===== config.mk =====
export PLATFORM = ihp-sg13g2
export DESIGN_NAME = mod_acc_seq
export DESIGN_NICKNAME = d
export VERILOG_FILES = /design/src/rtl/mod_acc_pkg.sv /design/src/rtl/mod_adder_reg.sv /design/src/rtl/mod_acc_seq.sv
export SDC_FILE = /design/constraint.sdc
export NUM_CORES = 1
export LEC_CHECK = 0
export ABC_CLOCK_PERIOD_IN_PS = 3810
export CAP_MARGIN = 20
export CORE_AREA = 20 20 148 151
export DETAILED_ROUTE_END_ITERATION = 7
export DIE_AREA = 0 0 168 171
export DONT_BUFFER_PORTS = 1
export PLACE_DENSITY = 0.69
export SETUP_SLACK_MARGIN = 0.5
export SYNTH_ARGS = -nofsm -noshare
export SYNTH_HDL_FRONTEND = slang
export SYNTH_SLANG_ARGS = --single-unit
export TNS_END_PERCENT = 100

===== constraint.sdc =====
create_clock -name iClk -period 3.81 [get_ports iClk]
set_input_delay 0 -clock iClk [delete_from_list [all_inputs] [get_ports iClk]]
set_output_delay 0 -clock iClk [all_outputs]
set_load 0.02 [all_outputs]

===== src/rtl/mod_acc_pkg.sv =====
// Shared definitions for the modular accumulator sequencer:
// state encoding and default datapath widths.
package mod_acc_pkg;

    localparam int BITWIDTH_DEF = 16;
    localparam int LENW_DEF     = 8;

    typedef enum logic [1:0] {
        IDLE = 2'd0,
        ACC  = 2'd1,
        OUT  = 2'd2
    } state_t;

endpackage


===== src/rtl/mod_adder_reg.sv =====
// Registered modular adder: oData <= (iData0 + iData1) mod iQ when enabled.
// Inputs are assumed already reduced (< iQ), so one conditional subtract suffices.
module mod_adder_reg
    import mod_acc_pkg::*;
#(
    parameter int BITWIDTH = BITWIDTH_DEF
) (
    input  logic                iClk,
    input  logic                iRstN,
    input  logic                iEn,
    input  logic                iClr,
    input  logic [BITWIDTH-1:0] iData0,
    input  logic [BITWIDTH-1:0] iData1,
    input  logic [BITWIDTH-1:0] iQ,
    output logic [BITWIDTH-1:0] oData
);

    logic [BITWIDTH:0]   w_sum;
    logic [BITWIDTH:0]   w_diff;
    logic [BITWIDTH-1:0] w_res;
    logic [BITWIDTH-1:0] r_acc;

    // Carry bit kept so wide operands near Q do not lose the overflow.
    assign w_sum  = {1'b0, iData0} + {1'b0, iData1};
    assign w_diff = w_sum - {1'b0, iQ};
    assign w_res  = (w_sum < {1'b0, iQ}) ? w_sum[BITWIDTH-1:0] : w_diff[BITWIDTH-1:0];

    always_ff @(posedge iClk or negedge iRstN) begin
        if (!iRstN) begin
            r_acc <= '0;
        end else if (iClr) begin
            r_acc <= '0;
        end else if (iEn) begin
            r_acc <= w_res;
        end
    end

    assign oData = r_acc;

endmodule


===== src/rtl/mod_acc_seq.sv =====
// Sequencer that folds L streamed operands into a mod-Q accumulator and
// hands the final residue to a valid/ready consumer.
module mod_acc_seq
    import mod_acc_pkg::*;
#(
    parameter int BITWIDTH = BITWIDTH_DEF,
    parameter int LENW     = LENW_DEF
) (
    input  logic                iClk,
    input  logic                iRst,
    input  logic                iStart,
    input  logic [LENW-1:0]     iLen,
    input  logic [BITWIDTH-1:0] iQ,
    input  logic                iInValid,
    output logic                oInReady,
    input  logic [BITWIDTH-1:0] iInData,
    output logic                oOutValid,
    input  logic                iOutReady,
    output logic [BITWIDTH-1:0] oOutData,
    output logic                oBusy
);

    state_t              r_state;
    state_t              w_state_nxt;
    logic [LENW-1:0]     r_cnt;
    logic [LENW-1:0]     r_len;
    logic [BITWIDTH-1:0] r_q;
    logic [BITWIDTH-1:0] w_acc;
    logic                w_en;
    logic                w_clr;
    logic                w_last;

    assign w_last = (r_cnt == r_len - LENW'(1));

    always_ff @(posedge iClk) begin
        if (iRst) begin
            r_state <= IDLE;
            r_cnt   <= '0;
            r_len   <= '0;
            r_q     <= '0;
        end else begin
            r_state <= w_state_nxt;
            if (r_state == IDLE && iStart) begin
                r_len <= iLen;
                r_q   <= iQ;
                r_cnt <= '0;
            end else if (w_en) begin
                r_cnt <= r_cnt + LENW'(1);
            end
        end
    end

    always_comb begin
        w_state_nxt = r_state;
        w_en        = 1'b0;
        w_clr       = iRst;
        oInReady    = 1'b0;
        oOutValid   = 1'b0;
        oOutData    = '0;
        oBusy       = 1'b1;
        case (r_state)
            IDLE: begin
                oBusy = 1'b0;
                if (iStart) begin
                    w_clr       = 1'b1;
                    w_state_nxt = (iLen == '0) ? OUT : ACC;
                end
            end
            ACC: begin
                oInReady = 1'b1;
                w_en     = iInValid;
                if (iInValid && w_last) begin
                    w_state_nxt = OUT;
                end
            end
            OUT: begin
                oOutValid = 1'b1;
                oOutData  = w_acc;
                // Clearing on the accepting edge leaves IDLE with a zeroed accumulator.
                if (iOutReady) begin
                    w_clr       = 1'b1;
                    w_state_nxt = IDLE;
                end
            end
            default: begin
                w_state_nxt = IDLE;
            end
        endcase
    end

    mod_adder_reg #(
        .BITWIDTH(BITWIDTH)
    ) u_adder (
        .iClk  (iClk),
        .iRstN (1'b1),
        .iEn   (w_en),
        .iClr  (w_clr),
        .iData0(w_acc),
        .iData1(iInData),
        .iQ    (r_q),
        .oData (w_acc)
    );

endmodule


==> results of run 1 <==
[cells by family (layout without fill, tap and decap cells)]
family / Yosys count / in the layout / share of synthesized area
other: 1 / 50 / 0.000828
xor gates and xnor gates: 55 / 55 / 0.0911
and+or+nand+nor: 323 / 323 / 0.322
DFF: 50 / 50 / 0.279
buffers and inverters: 76 / 108 / 0.0818
AOI/OAI and AO/OA: 167 / 167 / 0.205
muxes: 10 / 10 / 0.0207
[per-stage QoR]
| step | util | setup WS (ns) |
|---|---|---|
| floorplan | - | 1.16 |
| global placement | 0.548 | 0.597 |
| detailed placement | 0.548 | 0.465 |
| CTS | 0.587 | 0.527 |
| global route | 0.595 | 0.486 |
| finish | 0.595 | 0.671 |
[worst max-delay path: stages (launching register included)]
cell      delay (ns)
dfrbpq_1        0.19
buf_1           0.14
or2_1           0.13
a221oi_1        0.14
buf_2           0.13
buf_1           0.09
o21ai_1         0.09
o21ai_1         0.23
a21o_2          0.17
nand4_1         0.17
nor4_2          0.17
a221oi_1        0.14
or4_1           0.27
nand4_1         0.06
nand3_1         0.13
buf_2           0.15
a221oi_1        0.23
mux2_1          0.23
xnor2_1         0.10
nor2_1          0.05
[synthesized netlist by cell type (all sizes together)]
cell / count
or3: 11
a21oi: 68
nor2b: 12
dfrbpq: 50
buf: 47
dlygate4sd2: 1
a22oi: 13
xor2: 19
xnor2: 36
nand3: 16
nor3: 26
a21o: 21
nand2: 97
a221oi: 23
nand2b: 13
o21ai: 42
mux2: 10
nand4: 9
and2: 37
inv: 28
nor4: 9
or2: 12
tiehi: 1
and3: 9
nor2: 62
nand3b: 5
and4: 3
or4: 2
[report_power, final]
part           switching, uW  internal, uW  total [uW]
clock                    128          92.1         221
sequential              31.9           752         784
combinational            222           155         377
[flip-flops by register name, indices dropped and copies added, names as in the netlist]
name / flops
r_len: 8
r_cnt: 8
r_q: 16
u_adder.oData: 16
r_state: 2
[cell type report]
class | instances | area [sq um] | area share
Clock buffer | 9 | 131 | 0.0138
Clock inverter | 6 | 32.7 | 0.00345
Inverter | 28 | 154 | 0.0163
Multi-Input combinational cell | 555 | 5610 | 0.592
Sequential cell | 50 | 2450 | 0.258
Tie cell | 50 | 363 | 0.0383
Timing Repair Buffer | 65 | 742 | 0.0783
[worst paths after layout]
check,to,cells after the start,start
setup reg to reg,u_adder.oData[3],19,u_adder.oData[1]
hold / removal,u_adder.oData[1],3,iInData[1]
hold reg to reg,r_q[2],2,r_q[2]
setup / recovery,u_adder.oData[3],19,u_adder.oData[1]
[metal layers]
layer   global-route usage  vias up
Metal4             0.00259        2
Metal3               0.131      145
Metal5                   0        -
Metal2               0.231     2168
Metal1                   -     2489
[cells in the final DEF, fill, tap and decap left out, types with 32 or more instances in the layout]
cell type	netlist	routed
nor2_1	60	59
buf_1	27	32
xnor2_1	36	36
inv_1	27	33
a21oi_1	59	58
and2_1	36	36
nand2_1	97	96
o21ai_1	42	42
tiehi	1	50
dfrbpq_1	50	50
[repair_timing]
action | in CTS | in global routing
hold buffers | 27 | 2
gates resized for setup | 0 | 5
endpoints found under the hold margin | 27 | 1
endpoints found under the setup margin | 9 | 15
pin swaps | 1 | 5
setup buffers | 4 | 6
==> results.sh, run 1 <==
export IMPL_cts_tree="built"
export IMPL_power_density_nw_per_um2=146
export IMPL_status="completed"
export IMPL_clock_latency_ns=0.24
export IMPL_hpwl_mm=14.8
export IMPL_max_slew_margin_rel=0.829
export IMPL_maxUsedRoutingLayer="Metal5"
export IMPL_clock_sinks=50
export IMPL_vias=4804
export IMPL_root_buffer="buf_4"
export IMPL_routed_wl_metal3_mm=8.09
export IMPL_synth_largest_area_cell="dfrbpq_1"
export IMPL_port_buffers=0
export IMPL_grt_overflow=0
export IMPL_crit_path_end_kind="register"
export IMPL_yosysSeqAreaShare=0.279
export IMPL_fin_cells=763
export IMPL_report_power_total_uw=1380
export IMPL_metal2_length_mm=9.91
export IMPL_synth_warnings=1
export IMPL_hold_violations=0
export IMPL_coreArea_sq_um=15900
export IMPL_cap_violations=0
export IMPL_dr_wl_metal4_um=827
export IMPL_grt_max_degree=27
export IMPL_clk_pin_slew_ns=0.05
export IMPL_dr_first_iter_drc_count=261
export IMPL_setup_tns_ns=0
export IMPL_synth_seq_cells=50
export IMPL_setup_violations=0
export IMPL_grt_pass1_vias=4603
export IMPL_synth_avg_cell_area_sq_um=12.9
export IMPL_pin_count=64
export IMPL_fmax_mhz=319
export IMPL_die_h_um=171
export IMPL_grt_use_total=0.0876
export IMPL_finalCriticalPeriod_ns=3.14
export IMPL_synth_top_area_share=0.279
export IMPL_hold_class="in2reg"
export IMPL_dp_cells=705
export IMPL_worstPathArrival_ns=3.26
export IMPL_routed_via_density=6.30
export IMPL_taps=0
export IMPL_worstSetupStartpointType="register"
export IMPL_diodes=0
export IMPL_fillCellCount=909
export IMPL_start_util=0.550
export IMPL_layout_nets=804
export IMPL_drc_errors=0
export IMPL_gp_routability_congestion=0.527
export IMPL_post_route_cell_area_sq_um=9480
export IMPL_fp_dieW_um=168
export IMPL_drv_fanout=0
export IMPL_synthesis_instances=682
export IMPL_cp_max_fo=8
export IMPL_holdWs_ns=0.0160
export IMPL_worstMarginPinSlew_ns=0.429
export IMPL_dieArea_sq_um=28700
export IMPL_rows=33
export IMPL_skew_ns=0.00997
export IMPL_placed_area_sq_um=8720
export IMPL_cp_data_required_time_ns=3.93
export IMPL_drt_total_wl_mm=18.8
export IMPL_cts_buffers=9
export IMPL_wl_per_cell_um=24.7
export IMPL_antenna_found_initial=0
export IMPL_power_leakage_uw=0.437
export IMPL_grt_first_pass_wirelength_mm=29.2
export IMPL_crit_type="reg2reg"
export IMPL_rsz0062_at_grt="false"
export IMPL_netlist_area_sq_um=8770
export IMPL_ctsLongestPathBuffers=2
export IMPL_synth_distinct_cells=40
export IMPL_slew_violations=0
export IMPL_layout_drive_gt1_share=0.0459
export IMPL_r2r_slack_ns=0.67
export IMPL_vdd_drop_max_mv=2.31
export IMPL_syn2layout_area_growth_pct=8.11
export IMPL_drt_pass1_iterations=4
export IMPL_ant_nets=0
export IMPL_fin_crit_sh=0.824
export IMPL_htreeDepth=3
export IMPL_synth_area_top_cells="dfrbpq_1 28%, nand2_1 8.0%, a21oi_1 6.1%, xnor2_1 6.0%, nor2_1 5.0%"
Note: power is estimated with default switching activity, not from simulation.
==> run 2: changes to the inputs <==
--- a/config.mk
+++ b/config.mk
@@ -5,13 +5,13 @@
 export SDC_FILE = /design/constraint.sdc
 export NUM_CORES = 1
 export LEC_CHECK = 0
-export ABC_CLOCK_PERIOD_IN_PS = 3810
+export ABC_CLOCK_PERIOD_IN_PS = 2840
 export CAP_MARGIN = 20
 export CORE_AREA = 20 20 148 151
 export DETAILED_ROUTE_END_ITERATION = 7
 export DIE_AREA = 0 0 168 171
 export DONT_BUFFER_PORTS = 1
-export PLACE_DENSITY = 0.69
+export PLACE_DENSITY = 0.72
 export SETUP_SLACK_MARGIN = 0.5
 export SYNTH_ARGS = -nofsm -noshare
 export SYNTH_HDL_FRONTEND = slang
==> constraint.sdc (replaced) <==
create_clock -name iClk -period 2.84 [get_ports iClk]
set_input_delay 0 -clock iClk [delete_from_list [all_inputs] [get_ports iClk]]
set_output_delay 0 -clock iClk [all_outputs]
set_load 0.02 [all_outputs]
==> results.sh, run 2 (synthesized netlist as in run 1, its figures left out) <==
export IMPL_status="completed"
export IMPL_r2r_slack_ns=0.01
export IMPL_cp_data_required_time_ns=2.97
export IMPL_final_cell_mix="93 x nand2_1, 76 x buf_1, 60 x nor2_1"
export IMPL_grt_max_degree=27
export IMPL_seq_area_sq_um=2460
export IMPL_max_slew_margin_rel=0.831
export IMPL_fin_crit_sh=0.996
export IMPL_slew_violations=0
export IMPL_switching_share=0.279
export IMPL_vdd_drop_max_mv=5.55
export IMPL_grt_overflow=0
export IMPL_vias=5250
export IMPL_path_buf_inv=17
export IMPL_crit_type="reg2reg"
export IMPL_hpwl_mm=14.9
export IMPL_cp_max_fo=5
export IMPL_setup_violations=0
export IMPL_switching_power_uw=541
export IMPL_pin_count=64
export IMPL_coreArea_sq_um=15900
export IMPL_slowest_stage="or4_1"
export IMPL_htreeDepth=3
export IMPL_syn2layout_area_growth_pct=16.2
export IMPL_p_int_uw=1400
export IMPL_worstPathArrival_ns=2.95
export IMPL_layout_nets=871
export IMPL_pwr_share_seq=0.543
export IMPL_wl_per_cell_um=24.3
export IMPL_clock_latency_ns=0.24
export IMPL_crit_path_max_incr_delay_ns=0.26
export IMPL_reg_top3="r_q (16), u_adder.oData (16)"
export IMPL_taps=0
export IMPL_fp_dieW_um=168
export IMPL_routed_via_density=6.33
export IMPL_fin_ws_ns=0.0111
export IMPL_dieArea_sq_um=28700
export IMPL_final_core_util=0.640
export IMPL_rows=33
export IMPL_drt_total_wl_mm=20.2
export IMPL_finalCriticalPeriod_ns=2.83
export IMPL_holdPathStages=3
export IMPL_grt_use_total=0.0925
export IMPL_cp_top_family="buffers and inverters"
export IMPL_ant_nets=0
export IMPL_fmax_mhz=353
export IMPL_worstMarginPinSlew_ns=0.424
export IMPL_rsz0062_at_grt="true"
export IMPL_cap_violations=0
export IMPL_gp_routability_congestion=0.517
export IMPL_hold_class="in2reg"
export IMPL_cts_buffers=9
export IMPL_drv_fanout=0
export IMPL_skew_ns=0.00940
export IMPL_worstSetupStartpointType="register"
export IMPL_diodes=0
export IMPL_power_leakage_uw=0.408
export IMPL_rr_startpoint="u_adder.oData[1]"
export IMPL_placed_area_sq_um=8810
export IMPL_grt_pass1_vias=4817
export IMPL_report_power_total_uw=1940
export IMPL_reg2reg_to="u_adder.oData[12]"
export IMPL_fillCellCount=842
export IMPL_start_util=0.550
export IMPL_ctsLongestPathBuffers=2
export IMPL_die_h_um=171
export IMPL_whs_endpoint="r_state[1]"
export IMPL_root_buffer="buf_4"
export IMPL_grt_first_pass_wirelength_mm=30.8
export IMPL_layout_commonest_cell="nand2_1"
export IMPL_combPwrFrac=0.306
export IMPL_clock_sinks=50
export IMPL_drc_errors=0
export IMPL_multi_input_area_sq_um=5660
export IMPL_power_density_nw_per_um2=190
export IMPL_antenna_found_initial=0
export IMPL_cts_tree="built"
export IMPL_clk_pin_slew_ns=0.06
export IMPL_cp_common_cell="buf_1"
export IMPL_setup_tns_ns=0
export IMPL_port_buffers=0
export IMPL_dr_first_iter_drc_count=293
export IMPL_hold_path_startpoint="iLen[2]"
export IMPL_layout_drive_gt1_share=0.0867
export IMPL_r2r_cells=27
export IMPL_post_place_ws_ns=-0.0160
export IMPL_drt_pass1_iterations=4
export IMPL_hold_violations=0
export IMPL_crit_path_end_kind="register"
export IMPL_post_route_cell_area_sq_um=10200
export IMPL_p_clk_frac=0.151
-- run 2: cell types whose count changed in the layout (fill, tap and decap cells not counted), moves of 4 or more --
cell,delta
a21oi_2,+4
dfrbpq_2,+6
a21oi_1,-4
buf_8,+6
buf_1,+44
buf_2,+13
dfrbpq_1,-6
-- run 2: worst max path at each step --
stage          cells after the start  slack [ns]                end             start
2_1_floorplan                     20        0.26   u_adder.oData[3]  u_adder.oData[1]
3_3_place_gp                      16        0.02  u_adder.oData[11]  u_adder.oData[1]
3_5_place_dp                      17       -0.02  u_adder.oData[11]  u_adder.oData[1]
4_1_cts                           18        0.12   u_adder.oData[0]  u_adder.oData[1]
5_1_grt                           27       -0.19  u_adder.oData[12]  u_adder.oData[1]
6_report                          27        0.01  u_adder.oData[12]  u_adder.oData[1]
-- run 2: metal layers --
metal / up-vias / wire (um) / track usage
Metal1: 2627 / - / -
Metal4: 3 / 1340 / 0.00469
Metal3: 257 / 8200 / 0.133
Metal2: 2363 / 10600 / 0.248
Metal5: - / 8 / 0
-- run 2: power groups by stage --
stage | Clock (uW) | Sequential [uW] | Combinational (uW)
6_report | 293 | 1050 | 594
4_1_cts | 302 | 1050 | 549
3_3_place_gp | 0 | 1060 | 457
5_1_grt | 322 | 1060 | 648
3_5_place_dp | 0 | 1070 | 469
2_1_floorplan | 0 | 1040 | 420
-- run 2: final cells by class --
| cell class | instances | area share |
|---|---|---|
| Clock buffer | 9 | 0.0128 |
| Timing Repair Buffer | 132 | 0.136 |
| Inverter | 28 | 0.0151 |
| Sequential cell | 50 | 0.242 |
| Multi-Input combinational cell | 555 | 0.556 |
| Clock inverter | 6 | 0.00321 |
| Tie cell | 50 | 0.0356 |
-- run 2: worst reg2reg max path, stage by stage, from the launching register on --
cell and delay [ns]:
dfrbpq_2 0.20, or2_1 0.10, a221oi_1 0.12, buf_2 0.14, a21oi_2 0.10, or4_1 0.26, a221oi_1 0.22, o21ai_1 0.13
buf_1 0.09, buf_1 0.07, buf_1 0.07, buf_1 0.06, buf_1 0.07, buf_1 0.07, buf_2 0.07, buf_2 0.08
buf_2 0.07, buf_1 0.07, buf_2 0.08, buf_8 0.07, buf_8 0.07, buf_8 0.07, buf_1 0.06, buf_1 0.07
and2_1 0.08, and4_1 0.09, a221oi_1 0.09, nor2_1 0.06
-- run 2: stage by stage --
stage	hold WS [ns]	cells
2_1_floorplan	0.106	731
3_3_place_gp	0.0635	714
3_5_place_dp	0.0639	714
4_1_cts	0.0112	805
5_1_grt	0.00966	830
6_report	0.00850	830
-- run 2: timing repair --
item                                   in CTS  in global routing
setup endpoints to repair                  16                 16
setup buffers                              45                 21
hold buffers                               31                  0
endpoints found under the hold margin      28                  0
pin swaps                                  36                 28
gates resized for setup                    18                 21
==> run 3: changes to the inputs <==
--- a/config.mk
+++ b/config.mk
@@ -8,11 +8,12 @@
 export ABC_CLOCK_PERIOD_IN_PS = 2840
 export CAP_MARGIN = 20
 export CORE_AREA = 20 20 148 151
+export CTS_BUF_LIST = sg13g2_buf_4 sg13g2_buf_8
 export DETAILED_ROUTE_END_ITERATION = 7
 export DIE_AREA = 0 0 168 171
 export DONT_BUFFER_PORTS = 1
 export PLACE_DENSITY = 0.72
-export SETUP_SLACK_MARGIN = 0.5
+export SETUP_SLACK_MARGIN = 0.15
 export SYNTH_ARGS = -nofsm -noshare
 export SYNTH_HDL_FRONTEND = slang
 export SYNTH_SLANG_ARGS = --single-unit
==> results.sh, run 3 (synthesized netlist as in run 1, its figures left out) <==
export IMPL_report_power_total_uw=1950
export IMPL_cp_common_cell="buf_1"
export IMPL_coreArea_sq_um=15900
export IMPL_multi_input_area_sq_um=5690
export IMPL_cp_data_required_time_ns=2.97
export IMPL_grt_use_total=0.0926
export IMPL_grt_first_pass_wirelength_mm=31.0
export IMPL_hpwl_mm=15.0
export IMPL_crit_path_end_kind="register"
export IMPL_port_buffers=0
export IMPL_hold_class="in2reg"
export IMPL_drt_pass1_iterations=5
export IMPL_reg_top3="r_q (16), u_adder.oData (16)"
export IMPL_gp_routability_congestion=0.532
export IMPL_fin_crit_sh=1.03
export IMPL_layout_nets=899
export IMPL_grt_pass1_vias=4940
export IMPL_fin_ws_ns=-0.0952
export IMPL_crit_type="reg2reg"
export IMPL_finalCriticalPeriod_ns=2.94
export IMPL_taps=0
export IMPL_slew_violations=0
export IMPL_fmax_mhz=341
export IMPL_diodes=0
export IMPL_vias=5435
export IMPL_final_cell_mix="109 x buf_1, 95 x nand2_1, 58 x nor2_1"
export IMPL_ctsLongestPathBuffers=2
export IMPL_cts_buffers=9
export IMPL_routed_wl_metal3_mm=8.60
export IMPL_routed_via_density=6.33
export IMPL_syn2layout_area_growth_pct=17.7
export IMPL_cp_max_fo=5
export IMPL_start_util=0.550
export IMPL_worstSetupStartpointType="register"
export IMPL_max_slew_margin_rel=0.818
export IMPL_grt_max_degree=27
export IMPL_dieArea_sq_um=28700
export IMPL_crit_path_max_incr_delay_ns=0.29
export IMPL_status="finished with violations"
export IMPL_clk_pin_slew_ns=0.05
export IMPL_power_density_nw_per_um2=189
export IMPL_clock_latency_ns=0.24
export IMPL_clock_sinks=50
export IMPL_hold_violations=0
export IMPL_setup_tns_ns=-0.197
export IMPL_failed_checks="setup timing"
export IMPL_dp_cells=719
export IMPL_die_h_um=171
export IMPL_htreeDepth=3
export IMPL_vdd_drop_max_mv=2.03
export IMPL_cts_tree="built"
export IMPL_rows=33
export IMPL_worstPathArrival_ns=3.06
export IMPL_seq_area_sq_um=2450
export IMPL_fillCellCount=847
export IMPL_power_leakage_uw=0.398
export IMPL_grt_overflow=0
export IMPL_setup_violations=6
export IMPL_drc_errors=0
export IMPL_ant_nets=0
export IMPL_cap_violations=0
export IMPL_pin_count=64
export IMPL_worstMarginPinSlew_ns=0.456
export IMPL_antenna_found_initial=0
export IMPL_fp_dieW_um=168
export IMPL_dr_wl_metal4_mm=1.58
export IMPL_fin_cells=858
export IMPL_skew_ns=0.00899
export IMPL_metal2_length_mm=10.5
export IMPL_dr_first_iter_drc_count=374
export IMPL_rsz0062_at_grt="true"
export IMPL_root_buffer="buf_4"
export IMPL_drv_fanout=0
export IMPL_layout_commonest_cell="buf_1"
export IMPL_drt_total_wl_mm=20.7
export IMPL_wl_per_cell_um=24.1
export IMPL_layout_drive_gt1_share=0.0781
export IMPL_slowest_stage="or4_1"
==> run 3: changes by cell type in the layout (fill, tap and decap cells not counted), moves of 3 or more <==
cell / previous run / this run
a21oi_2: 14 / 17
dfrbpq_1: 44 / 48
buf_1: 76 / 109
dfrbpq_2: 6 / 2
a21oi_1: 54 / 51
buf_8: 6 / 1
==> run 3: path summary, 6_finish.rpt <==
| check | slack [ns] | depth (start not counted) | to | from |
|---|---|---|---|---|
| max reg2reg | -0.1 | 29 | u_adder.oData[12] | u_adder.oData[1] |
| max | -0.1 | 29 | u_adder.oData[12] | u_adder.oData[1] |
| min | 0.01 | 3 | u_adder.oData[0] | iInData[0] |
| min reg2reg | 0.31 | 2 | r_q[2] | r_q[2] |
==> run 3: cell type report <==
cell class / count / area share
inverters: 28 / 0.0149
clock inverters: 6 / 0.00316
clock buffers: 9 / 0.0127
tie cells: 50 / 0.0352
multi-input cells: 555 / 0.551
repair buffers: 160 / 0.145
flip-flops and latches: 50 / 0.238
==> run 3: what timing repair did <==
| action | in CTS | in global routing |
|---|---|---|
| hold buffers | 32 | 0 |
| setup buffers | 56 | 32 |
| gates cloned | 0 | 0 |
| resized for setup | 9 | 23 |
| pin swaps | 34 | 35 |
| hold endpoints to repair | 29 | 0 |
| endpoints found under the setup margin | 16 | 16 |
==> run 3: through the flow <==
stage / hold slack (ns) / utilization / area (sq um) / setup WS, ns
final: 0.0147 / 0.648 / 10300 / -0.0952
after floorplan: 0.106 / - / 9120 / 0.188
after CTS: 0.000540 / 0.626 / 9970 / 0.0810
after global placement: 0.0622 / 0.555 / 8830 / 0.127
after detailed placement: 0.0634 / 0.555 / 8830 / 0.0351
after global routing: 0.0103 / 0.648 / 10300 / -0.303
==> run 3: routing by layer <==
| metal | share of wire | GRT usage | vias up |
|---|---|---|---|
| Metal5 | 0 | 0 | - |
| Metal1 | - | - | 2682 |
| Metal3 | 0.42 | 0.137 | 282 |
| Metal4 | 0.076 | 0.00533 | 0 |
| Metal2 | 0.51 | 0.242 | 2471 |
==> run 3: power by group <==
group / switching, uW / internal, uW
Combinational: 337 / 263
Clock: 170 / 124
Sequential: 42.5 / 1010
Total: 550 / 1400
==> run 3: worst max-delay path, delay by kind of cell (launching register included) <==
family / cells / cell delay [ns]
buf+inv: 19 / 1.33
simple gates: 5 / 0.65
compound gates: 5 / 0.63
flops: 1 / 0.20
